$ cat config.mk
export PLATFORM = asap7
export DESIGN_NAME = cacheline_adaptor_flat
export DESIGN_NICKNAME = d
export VERILOG_FILES = /design/src/rtl/cacheline_adaptor_if.sv /design/src/rtl/cacheline_adaptor.sv /design/src/flat_wrapper.sv
export SDC_FILE = /design/constraint.sdc
export NUM_CORES = 1
export LEC_CHECK = 0
export BUFFER_PORTS_ARGS = -buffer_cell BUFx4_ASAP7_75t_R
export CAP_MARGIN = 10
export CORE_MARGIN = 2.5
export CORE_UTILIZATION = 48
export CORNER = BC
export DETAILED_ROUTE_END_ITERATION = 10
export GPL_ROUTABILITY_DRIVEN = 0
export GPL_TIMING_DRIVEN = 0
export PLACE_DENSITY = 0.89
export SLEW_MARGIN = 20
export SYNTH_ARGS = -nofsm -noshare
export SYNTH_HDL_FRONTEND = slang
export SYNTH_SLANG_ARGS = --single-unit
$ cat constraint.sdc
# times in ps, capacitances in fF
create_clock -name clk -period 200 [get_ports clk]
set_clock_uncertainty 15 [all_clocks]
set_input_delay 60 -clock clk [delete_from_list [all_inputs] [get_ports clk]]
set_output_delay 60 -clock clk [all_outputs]
set_load 2 [all_outputs]
$ cat src/rtl/cacheline_adaptor_if.sv
// Cache-side line port and memory-side burst port of the cacheline adaptor.
// slave: the adaptor itself; master: whatever drives the cache and memory sides.
interface cacheline_adaptor_if #(
   parameter int s_line  = 256,
   parameter int s_burst = 64
);
   logic                read_i;
   logic                write_i;
   logic [31:0]         address_i;
   logic [s_line-1:0]   line_i;
   logic [s_line-1:0]   line_o;
   logic                resp_o;
   logic [31:0]         address_o;
   logic                read_o;
   logic                write_o;
   logic [s_burst-1:0]  burst_o;
   logic [s_burst-1:0]  burst_i;
   logic                resp_i;

   modport slave (
      input  read_i, write_i, address_i, line_i, burst_i, resp_i,
      output line_o, resp_o, address_o, read_o, write_o, burst_o
   );

   modport master (
      output read_i, write_i, address_i, line_i, burst_i, resp_i,
      input  line_o, resp_o, address_o, read_o, write_o, burst_o
   );
endinterface

$ cat src/rtl/cacheline_adaptor.sv
// Converts one cache line into a burst of num_beats memory beats and back (fill/writeback).
// 4 beats + 1 response cycle minimum; resp_i low stretches the burst one cycle per wait.
module cacheline_adaptor #(
   parameter int s_line   = 256,
   parameter int s_burst  = 64,
   parameter int s_offset = 5
) (
   input  logic                 clk,
   input  logic                 rst_n,
   cacheline_adaptor_if.slave   bus
);
   localparam int num_beats = s_line / s_burst;
   localparam int cnt_w     = (num_beats > 1) ? $clog2(num_beats) : 1;

   typedef enum logic [1:0] {IDLE, RD, WR, DONE} state_t;

   state_t              state;
   logic [cnt_w-1:0]    cnt;
   logic [cnt_w-1:0]    cnt_nxt;
   logic [s_line-1:0]   line_buf;
   logic [31:0]         cur_base;
   logic [31:0]         nxt_base;
   logic                last_beat;
   logic [31:0]         aligned;

   assign cnt_nxt   = cnt + 1'b1;
   assign cur_base  = 32'(cnt) * 32'(s_burst);
   assign nxt_base  = 32'(cnt_nxt) * 32'(s_burst);
   assign last_beat = (cnt == cnt_w'(num_beats - 1));
   assign aligned   = {bus.address_i[31:s_offset], {s_offset{1'b0}}};

   assign bus.line_o = line_buf;

   always_ff @(posedge clk or negedge rst_n) begin
      if (!rst_n) begin
         state         <= IDLE;
         cnt           <= '0;
         line_buf      <= '0;
         bus.resp_o    <= 1'b0;
         bus.read_o    <= 1'b0;
         bus.write_o   <= 1'b0;
         bus.address_o <= '0;
         bus.burst_o   <= '0;
      end else begin
         case (state)
            IDLE: begin
               bus.resp_o <= 1'b0;
               // read takes priority when both requests arrive together
               if (bus.read_i) begin
                  bus.address_o <= aligned;
                  bus.read_o    <= 1'b1;
                  cnt           <= '0;
                  state         <= RD;
               end else if (bus.write_i) begin
                  bus.address_o <= aligned;
                  bus.write_o   <= 1'b1;
                  line_buf      <= bus.line_i;
                  bus.burst_o   <= bus.line_i[s_burst-1:0];
                  cnt           <= '0;
                  state         <= WR;
               end
            end
            RD: begin
               if (bus.resp_i) begin
                  line_buf[cur_base +: s_burst] <= bus.burst_i;
                  cnt <= cnt_nxt;
                  if (last_beat) begin
                     bus.read_o    <= 1'b0;
                     bus.address_o <= '0;
                     bus.resp_o    <= 1'b1;
                     state         <= DONE;
                  end
               end
            end
            WR: begin
               if (bus.resp_i) begin
                  cnt <= cnt_nxt;
                  if (last_beat) begin
                     bus.write_o   <= 1'b0;
                     bus.address_o <= '0;
                     bus.burst_o   <= '0;
                     bus.resp_o    <= 1'b1;
                     state         <= DONE;
                  end else begin
                     // present the next beat so it is ready the cycle after acceptance
                     bus.burst_o <= line_buf[nxt_base +: s_burst];
                  end
               end
            end
            DONE: begin
               bus.resp_o <= 1'b0;
               state      <= IDLE;
            end
            default: state <= IDLE;
         endcase
      end
   end
endmodule

$ cat src/flat_wrapper.sv
// flat-port wrapper written by rule: the top's interface ports become plain ports
module cacheline_adaptor_flat 
#(
   parameter int s_line   = 256,
   parameter int s_burst  = 64,
   parameter int s_offset = 5
)
  (clk, rst_n, bus_read_i, bus_write_i, bus_address_i, bus_line_i, bus_burst_i, bus_resp_i, bus_line_o, bus_resp_o, bus_address_o, bus_read_o, bus_write_o, bus_burst_o);
  cacheline_adaptor_if #(.s_line(s_line), .s_burst(s_burst)) bus_i ();
  input  logic clk;
  input  logic rst_n;
  input wire logic [$bits(bus_i.read_i)-1:0] bus_read_i;
  input wire logic [$bits(bus_i.write_i)-1:0] bus_write_i;
  input wire logic [$bits(bus_i.address_i)-1:0] bus_address_i;
  input wire logic [$bits(bus_i.line_i)-1:0] bus_line_i;
  input wire logic [$bits(bus_i.burst_i)-1:0] bus_burst_i;
  input wire logic [$bits(bus_i.resp_i)-1:0] bus_resp_i;
  output wire logic [$bits(bus_i.line_o)-1:0] bus_line_o;
  output wire logic [$bits(bus_i.resp_o)-1:0] bus_resp_o;
  output wire logic [$bits(bus_i.address_o)-1:0] bus_address_o;
  output wire logic [$bits(bus_i.read_o)-1:0] bus_read_o;
  output wire logic [$bits(bus_i.write_o)-1:0] bus_write_o;
  output wire logic [$bits(bus_i.burst_o)-1:0] bus_burst_o;
  assign bus_i.read_i = bus_read_i;
  assign bus_i.write_i = bus_write_i;
  assign bus_i.address_i = bus_address_i;
  assign bus_i.line_i = bus_line_i;
  assign bus_i.burst_i = bus_burst_i;
  assign bus_i.resp_i = bus_resp_i;
  assign bus_line_o = bus_i.line_o;
  assign bus_resp_o = bus_i.resp_o;
  assign bus_address_o = bus_i.address_o;
  assign bus_read_o = bus_i.read_o;
  assign bus_write_o = bus_i.write_o;
  assign bus_burst_o = bus_i.burst_o;
  cacheline_adaptor #(.s_line(s_line), .s_burst(s_burst), .s_offset(s_offset)) u_core (.clk(clk), .rst_n(rst_n), .bus(bus_i));
endmodule
==> flow_metrics.py, run 1 <==
metrics = {
    "status": {
        "status": "finished with violations",
        "failed_checks": "setup timing",
    },
    "global_routing": {
        "m2_usage_pct": 33.58,
        "grtUsagem3_pct": 34.41,
        "use_m4_pct": 9.407,
        "grt.overflow.total": 0,
        "track_usage_pct": 17.34,
        "grt_pass1_wl_mm": 18.13,
        "grt_pass1_vias": 26128,
        "grt_max_degree": 102,
        "busiest_layer": "M3",
    },
    "clocking": {
        "path_clk_slew_ps": 19,
        "ctsHtreeMaxLevel": 1,
        "cts_tree": "done",
        "numClockSinks": 354,
        "clk_latency_ps": 75,
        "root_buffer": "BUFx8",
        "cts_made_buffers": 20,
        "cts.path.max_buffers": 3,
    },
    "logic_synthesis": {
        "syn-instance-count": 1878,
        "netlist.area_leader.share_pct": 46.64,
        "synth_seq_area_share_pct": 46.64,
        "synth.area.top_cells": "DFFASRHQNx1, OAI22x1, AOI22x1",
        "synth_cell_types": 28,
        "synth_area_sq_um": 287.7,
        "ys_ff_latch": 354,
        "avgSynthCellArea_sq_um": 0.1532,
        "ys_warn_count": 1,
        "synth_largest_area_cell": "DFFASRHQNx1",
    },
    "die": {
        "start_util_pct": 49.06,
        "row_count": 89,
        "die_y_um": 29.48,
        "die_area_sq_um": 869.2,
        "dieWidth_um": 29.48,
        "io-pin-count": 712,
        "core_sq_um": 586.5,
    },
    "setup_path": {
        "cp_max_fo": 11,
        "critical_path_arrival_ps": 294,
        "worstSetupEndpointType": "flop",
        "crit_chain": "BUFx3 -> BUFx3 -> NAND2x1 -> OR3x2 -> BUFx3 -> BUFx4f -> BUFx6f -> AO222x2 -> OA21x2",
        "worstSetupPathDepth": 9,
        "cpPeakStageDelay_ps": 45,
        "cp-start-kind": "flop",
        "worstSetupPathType": "flop to flop",
        "path_buf_inv": 5,
        "cp.required_ps": 248,
        "crit_family": "buffers and inverters",
        "reg2regPathDepth": 9,
        "path_common_cell": "BUFx3",
        "crit_slowest_cell": "DFFASRHQNx1",
    },
    "sta": {
        "rsz0062_at_grt": "yes",
        "worstMarginPinSlew_ps": 292.8,
        "period_share_pct": 122.8,
        "finalHoldViolations": 0,
        "max_freq_ghz": 4.072,
        "relSlewSlack_pct": 8.513,
        "finalSetupViolations": 702,
        "holdWs_ps": 3.720,
        "setup_ws_ps": -45.57,
        "setup_tns_ps": -20809,
        "drv_slew": 0,
        "fin_crit_ps": 245.6,
    },
    "routing": {
        "wl_mm": 13.67,
        "post_drt_wl_per_cell_um": 3.833,
        "postRouteAntennaNets": 0,
        "vias": 30549,
        "dr.pass1.iters": 5,
        "avgViaCountPerCell": 8.564,
        "drt_iter0_drc": 1053,
        "remaining_drc_errors": 0,
    },
    "layout": {
        "fillers": 2246,
        "final_cell_mix": "BUFx4, INVx1, BUFx2",
        "antenna_cells": 0,
        "layout_commonest_cell": "BUFx4",
        "final_util_pct": 74.32,
        "nets": 3732,
        "drive_above_1_share_pct": 48.33,
        "syn_to_final_growth_pct": 51.49,
    },
    "power_and_ir_drop": {
        "power_w": 0.02217,
        "ir_drop_mv": 15.55,
        "p_per_area_nw_per_um2": 50870,
        "power.leakage_nw": 249.2,
    },
    "flow_run": {
        "maxCapViolCount": 0,
    },
    "worst_hold_path": {
        "hold_depth": 4,
        "hp-class": "input port to flop",
    },
    "placement": {
        "dp_hpwl_mm": 9.838,
        "portBuffers": 700,
    },
}
through the flow:
stage | worst slack, ps | instances | cell area (sq um)
floorplan | -13.79 | 2235 | 308.5
global placement | -140.3 | 3113 | 385.2
detailed placement | -51.76 | 3116 | 386.2
CTS | -34.31 | 3495 | 425.7
global route | -49.02 | 3567 | 435.9
finish | -45.57 | 3567 | 435.9
registers in the layout, indices dropped and copies added, names as in the netlist:
register / flops
u_core.bus.write_o: 1
u_core.bus.line_o: 256
u_core.cnt: 2
u_core.bus.burst_o: 64
u_core.state: 2
u_core.bus.address_o: 27
u_core.bus.read_o: 1
u_core.bus.resp_o: 1
layer usage:
| metal | wire [um] | part of all wire [%] |
|---|---|---|
| M7 | 18 | 0.13 |
| M6 | 19 | 0.14 |
| M5 | 1215 | 8.9 |
| M4 | 2871 | 21 |
| M3 | 6290 | 46 |
| M2 | 3258 | 24 |
final cells by class:
type	count	area [sq um]	share of cell area [%]
inverters	416	18.41	4.225
flip-flops and latches	354	134.2	30.79
repair buffers	1118	107.4	24.65
clock buffers	29	7.932	1.820
clock inverters	7	0.5978	0.1371
well taps	178	5.190	1.191
tie cells	359	15.70	3.602
plain buffers	196	26.97	6.188
multi-input cells	910	119.4	27.40
power breakdown:
group          switching (W)  internal, W
registers            0.00100      0.00476
clock network        0.00102      0.00114
logic                0.00748      0.00677
worst register-to-register path, stage by stage, from the launching register on:
cell and delay (ps):
DFFASRHQNx1 45, BUFx3 16, BUFx3 12, NAND2x1 7
OR3x2 26, BUFx3 17, BUFx4f 25, BUFx6f 28
AO222x2 33, OA21x2 14
cell usage after synthesis:
master	count
AND4x1	1
BUFx4f	9
AND2x2	7
AO222x2	64
AO21x1	9
AO211x2	1
AOI22x1	193
DFFASRHQNx1	354
AO32x1	30
OR4x1	5
AND3x1	16
OA211x2	66
NOR2x1	54
OA33x2	59
OA21x2	71
OR3x2	1
INVx1	414
INVx2	2
OAI22x1	252
OR3x1	3
BUFx2	128
BUFx6f	12
TIEHIx1	1
OR2x2	1
BUFx3	48
AO221x1	5
TIELOx1	1
NAND2x1	71
final timing paths:
check	start	endpoint	slack, ps
min	bus_line_i[93]	u_core.bus.line_o[93]$_DFFE_PN0P_	4
max reg2reg	u_core.state[1]$_DFFE_PN0P_	u_core.bus.line_o[228]$_DFFE_PN0P_	-46
min reg2reg	u_core.bus.line_o[146]$_DFFE_PN0P_	u_core.bus.line_o[146]$_DFFE_PN0P_	23
max in group asynchronous	rst_n	u_core.bus.line_o[255]$_DFFE_PN0P_	30
max	u_core.state[1]$_DFFE_PN0P_	u_core.bus.line_o[228]$_DFFE_PN0P_	-46
min in group asynchronous	rst_n	u_core.bus.line_o[98]$_DFFE_PN0P_	18
cell families (layout without fill, tap and decap cells):
logic type	Yosys count	after routing	share of synthesized area, %
AO/OA/AOI/OAI	750	750	36.45
buffers and inverters	613	1766	12.01
flip-flops	354	354	46.64
AND/OR/NAND/NOR	159	160	4.870
other	2	359	0.03040
repair_timing:
action,in CTS,in global routing
hold buffers,312,15
endpoints found under the hold margin,307,15
gates cloned,10,11
pin swaps,4,20
setup buffers,22,45
gates resized for setup,210,101
setup endpoints to repair,696,701
No activity file was read; power rests on OpenSTA's default activity.
==> run 2: changes to the inputs <==
Settings changed: CORE_UTILIZATION 48 to 53, PLACE_DENSITY 0.89 to 0.93.
Clock period 200 ps to 280 ps, I/O delays scaled along.
==> flow_metrics.py, run 2 (synthesized netlist as in run 1, its figures left out) <==
metrics = {
    "status": {
        "status": "finished clean",
    },
    "die": {
        "row_count": 85,
        "start_util_pct": 53.99,
        "dieWidth_um": 28.30,
        "core_sq_um": 532.9,
        "die_area_sq_um": 800.8,
        "die_y_um": 28.30,
        "io-pin-count": 712,
    },
    "setup_path": {
        "crit_family": "simple AND/OR/NAND/NOR gates",
        "cp.required_ps": 317,
        "cpPeakStageDelay_ps": 57,
        "worstSetupPathDepth": 6,
        "regToRegSetupSlack_ps": 6,
        "rr_startpoint": "u_core.state[1]$_DFFE_PN0P_",
        "cp-start-kind": "flop",
        "worstSetupEndpoint": "u_core.bus.line_o[213]$_DFFE_PN0P_",
        "path_buf_inv": 3,
        "worstSetupEndpointType": "flop",
        "worstSetupPathType": "flop to flop",
        "critical_path_arrival_ps": 311,
        "reg2regPathDepth": 6,
        "r2r-end": "u_core.bus.line_o[213]$_DFFE_PN0P_",
        "crit_chain": "INVx2 -> BUFx6f -> OR4x1 -> NAND2x1 -> BUFx2 -> OA21x2",
        "crit_slowest_cell": "DFFASRHQNx1",
        "worstSetupStartpoint": "u_core.state[1]$_DFFE_PN0P_",
        "cp_max_fo": 10,
    },
    "routing": {
        "wl_mm": 12.21,
        "vias": 27415,
        "dr.pass1.iters": 6,
        "drt_iter0_drc": 1085,
        "remaining_drc_errors": 0,
        "avgViaCountPerCell": 8.717,
        "post_drt_wl_per_cell_um": 3.881,
        "postRouteAntennaNets": 0,
    },
    "clocking": {
        "cts_made_buffers": 20,
        "root_buffer": "BUFx8",
        "path_clk_slew_ps": 15,
        "numClockSinks": 354,
        "cts.path.max_buffers": 3,
        "cts_setup_buffers": 0,
        "cts_tree": "done",
        "ctsHtreeMaxLevel": 1,
        "clk_latency_ps": 70,
    },
    "sta": {
        "worstMarginPinSlew_ps": 236.7,
        "finalHoldViolations": 0,
        "setup_ws_ps": 6.277,
        "max_freq_ghz": 3.653,
        "relSlewSlack_pct": 26.02,
        "setup_tns_ps": 0,
        "fin_crit_ps": 273.7,
        "period_share_pct": 97.76,
        "finalSetupViolations": 0,
        "drv_slew": 0,
        "rsz0062_at_grt": "no",
    },
    "global_routing": {
        "grt_pass1_vias": 23794,
        "grtUsagem3_pct": 33.50,
        "busiest_layer": "M3",
        "grt_pass1_wl_mm": 16.67,
        "m2_usage_pct": 33.42,
        "track_usage_pct": 17.40,
        "use_m4_pct": 9.986,
        "grt.overflow.total": 0,
        "grt_max_degree": 108,
    },
    "layout": {
        "largest_reg_flops": 256,
        "final_cell_mix": "BUFx4, INVx1, DFFASRHQNx1, TIEHIx1, OAI22x1",
        "stdcell_count": 3145,
        "layout_commonest_cell": "BUFx4",
        "antenna_cells": 0,
        "drive_above_1_share_pct": 40.64,
        "multi_input_area_sq_um": 118.9,
        "fillers": 2324,
        "nets": 3319,
        "register_area_sq_um": 134.2,
        "syn_to_final_growth_pct": 35.44,
    },
    "worst_hold_path": {
        "hp-class": "input port to asynchronous set/reset pin",
    },
    "placement": {
        "portBuffers": 700,
        "numPlacedInstances": 3108,
        "dp_hpwl_mm": 9.766,
        "place_ws_ps": -18.53,
    },
    "power_and_ir_drop": {
        "power.leakage_nw": 202.5,
        "p_per_area_nw_per_um2": 36940,
        "ir_drop_mv": 10.44,
    },
    "flow_run": {
        "maxCapViolCount": 0,
    },
}
[run 2: power by group]
part / internal [W] / switching, W
logic: 0.00388 / 0.00490
clock network: 0.000820 / 0.000685
registers: 0.00340 / 0.000724
total: 0.00809 / 0.00630
[run 2: per-layer routing]
| metal | vias to the layer above | routed length (um) |
|---|---|---|
| M4 | 725 | 2703 |
| M6 | 4 | 4 |
| M1 | 8572 | - |
| M5 | 14 | 1214 |
| M2 | 14197 | 2808 |
| M3 | 3903 | 5468 |
| M7 | - | 8 |
[run 2: worst min-delay path by stage]
stage | cells past startpoint | start | to | slack (ps)
2_1_floorplan | 1 | u_core.bus.line_o[10]$_DFFE_PN0P_ | u_core.bus.line_o[10]$_DFFE_PN0P_ | 22
3_3_place_gp | 1 | u_core.bus.line_o[172]$_DFFE_PN0P_ | u_core.bus.line_o[172]$_DFFE_PN0P_ | 23
3_5_place_dp | 1 | u_core.bus.line_o[49]$_DFFE_PN0P_ | u_core.bus.line_o[49]$_DFFE_PN0P_ | 23
4_1_cts | 2 | rst_n | u_core.bus.address_o[10]$_DFFE_PN0P_ | 10
5_1_grt | 2 | rst_n | u_core.bus.address_o[10]$_DFFE_PN0P_ | 9
6_report | 2 | rst_n | u_core.bus.address_o[10]$_DFFE_PN0P_ | 11
[run 2: cell type report]
cell class	instances	share of cell area (%)
Clock buffer	34	2.129
Clock inverter	1	0.01871
Sequential cell	354	34.44
Tap cell	170	1.272
Multi-Input combinational cell	909	30.51
Timing Repair Buffer	705	18.74
Tie cell	359	4.030
Buffer	197	4.191
Inverter	416	4.677
[run 2: worst register-to-register path, stage by stage (launching register included)]
cell         delay (ps)
DFFASRHQNx1          57
INVx2                13
BUFx6f               18
OR4x1                36
NAND2x1              53
BUFx2                40
OA21x2               24
[run 2: metrics by stage]
step	hold slack, ps	utilization, %	area, sq um	power, W
4_1_cts	10.22	73.06	389.4	0.01428
3_5_place_dp	23.38	71.48	380.9	0.01280
5_1_grt	8.866	73.12	389.7	0.01469
3_3_place_gp	23.21	71.26	379.7	0.01268
2_1_floorplan	22.18	-	303.3	0.009707
6_report	10.60	73.12	389.7	0.01440
[run 2: what timing repair did]
| action | in CTS | in global routing |
|---|---|---|
| hold buffers | 1 | 0 |
| hold endpoints to repair | 2 | 0 |
| gates resized for setup | 0 | 0 |
==> run 3: changes to the inputs <==
Settings changed: CORE_UTILIZATION 53 to 54, CTS_BUF_LIST set to BUFx2_ASAP7_75t_R BUFx4_ASAP7_75t_R BUFx8_ASAP7_75t_R, PLACE_DENSITY 0.93 to 0.94.
==> flow_metrics.py, run 3 (synthesized netlist as in run 1, its figures left out) <==
metrics = {
    "worst_hold_path": {
        "hp-class": "input port to asynchronous set/reset pin",
    },
    "clocking": {
        "cts_tree": "done",
        "clk_latency_ps": 66,
        "cts_made_buffers": 43,
        "cts_setup_buffers": 0,
        "path_clk_slew_ps": 12,
        "ctsHtreeMaxLevel": 2,
        "cts.path.max_buffers": 3,
        "hold_buffers": 0,
        "numClockSinks": 354,
        "cts-resized-gates": 0,
        "root_buffer": "BUFx8",
    },
    "routing": {
        "vias": 27946,
        "post_drt_wl_per_cell_um": 3.876,
        "wl_m4_mm": 2.641,
        "remaining_drc_errors": 0,
        "avgViaCountPerCell": 8.805,
        "postRouteAntennaNets": 0,
        "wl_mm": 12.30,
        "dr.pass1.iters": 6,
        "route.layer.m2.wl_mm": 2.840,
        "drt_iter0_drc": 879,
        "wl_m3_mm": 5.463,
    },
    "power_and_ir_drop": {
        "p_per_area_nw_per_um2": 37080,
        "ir_drop_mv": 11.16,
        "power.leakage_nw": 202.6,
        "power_w": 0.01450,
    },
    "die": {
        "dieWidth_um": 28.08,
        "start_util_pct": 55.15,
        "core_sq_um": 521.7,
        "die_area_sq_um": 788.6,
        "die_y_um": 28.08,
        "row_count": 84,
        "io-pin-count": 712,
    },
    "sta": {
        "drv_slew": 0,
        "worstMarginPinSlew_ps": 227.4,
        "setup_ws_ps": 7.189,
        "max_freq_ghz": 3.666,
        "period_share_pct": 97.43,
        "fin_crit_ps": 272.8,
        "finalSetupViolations": 0,
        "relSlewSlack_pct": 28.95,
        "rsz0062_at_grt": "no",
        "finalHoldViolations": 0,
    },
    "setup_path": {
        "cp-start-kind": "flop",
        "cp.required_ps": 315,
        "critical_path_arrival_ps": 308,
        "reg2regPathDepth": 6,
        "path_buf_inv": 3,
        "worstSetupEndpointType": "flop",
        "crit_family": "simple AND/OR/NAND/NOR gates",
        "crit_slowest_cell": "DFFASRHQNx1",
        "crit_chain": "INVx2 -> BUFx6f -> OR4x1 -> NAND2x1 -> BUFx2 -> OA21x2",
        "cp_max_fo": 10,
        "worstSetupPathDepth": 6,
        "cpPeakStageDelay_ps": 57,
        "worstSetupPathType": "flop to flop",
    },
    "placement": {
        "dp_hpwl_mm": 9.721,
        "portBuffers": 700,
        "place_area_sq_um": 380.5,
        "place_ws_ps": -13.85,
    },
    "layout": {
        "drive_above_1_share_pct": 41.25,
        "nets": 3340,
        "layout_commonest_cell": "BUFx4",
        "final_area_sq_um": 391.1,
        "final_cell_mix": "BUFx4, INVx1, DFFASRHQNx1, TIEHIx1, OAI22x1",
        "largest_reg_flops": 256,
        "syn_to_final_growth_pct": 35.93,
        "antenna_cells": 0,
        "final_util_pct": 74.96,
    },
    "global_routing": {
        "grt_pass1_wl_mm": 17.00,
        "grt.overflow.total": 0,
        "track_usage_pct": 17.91,
        "grt_pass1_vias": 24325,
        "grt_max_degree": 135,
    },
    "status": {
        "status": "finished clean",
    },
    "flow_run": {
        "maxCapViolCount": 0,
    },
}
## run 3: layout make-up
type	count	area [sq um]
tie	359	15.70
tap	168	4.899
sequential	354	134.2
inverter	416	18.23
timing repair buffer	703	72.62
fill	2209	130.6
multi-input combinational	909	118.9
buffer	197	16.33
clock inverter	4	0.2770
clock buffer	64	9.973
## run 3: final timing paths
kind                                                    start                            endpoint  slack (ps)
setup / recovery                  u_core.state[1]$_DFFE_PN0P_  u_core.bus.line_o[214]$_DFFE_PN0P_           7
hold / removal                                          rst_n   u_core.bus.line_o[46]$_DFFE_PN0P_           4
setup reg to reg                  u_core.state[1]$_DFFE_PN0P_  u_core.bus.line_o[214]$_DFFE_PN0P_           7
hold reg to reg            u_core.bus.line_o[149]$_DFFE_PN0P_  u_core.bus.line_o[149]$_DFFE_PN0P_          24
max in group asynchronous                               rst_n   u_core.bus.line_o[79]$_DFFE_PN0P_          75
min in group clk                              bus_line_i[118]  u_core.bus.line_o[118]$_DFFE_PN0P_          22
## run 3: metrics by stage
step,instances,hold WS (ps),setup TNS (ps)
3_5_place_dp,3105,23.40,-672.8
6_report,3174,4.217,0
4_1_cts,3173,15.90,0
3_3_place_gp,3103,23.14,-18617
5_1_grt,3174,7.751,0
2_1_floorplan,2235,22.18,0
## run 3: power breakdown
| group | leakage [nW] | internal [W] | switching [W] | total (W) |
|---|---|---|---|---|
| Combinational | 151 | 0.00387 | 0.00491 | 0.00878 |
| Sequential | 42.8 | 0.00340 | 0.000717 | 0.00412 |
| Clock | 8.62 | 0.000894 | 0.000703 | 0.00160 |
| Total | 203 | 0.00817 | 0.00633 | 0.0145 |
## run 3: per-layer routing
layer / vias up / global-route usage (%)
M1: 8624 / -
M2: 14582 / 33.40
M3: 3944 / 33.84
M4: 770 / 10.28
M5: 20 / 11.29
M6: 6 / 0.2844
M7: - / 0
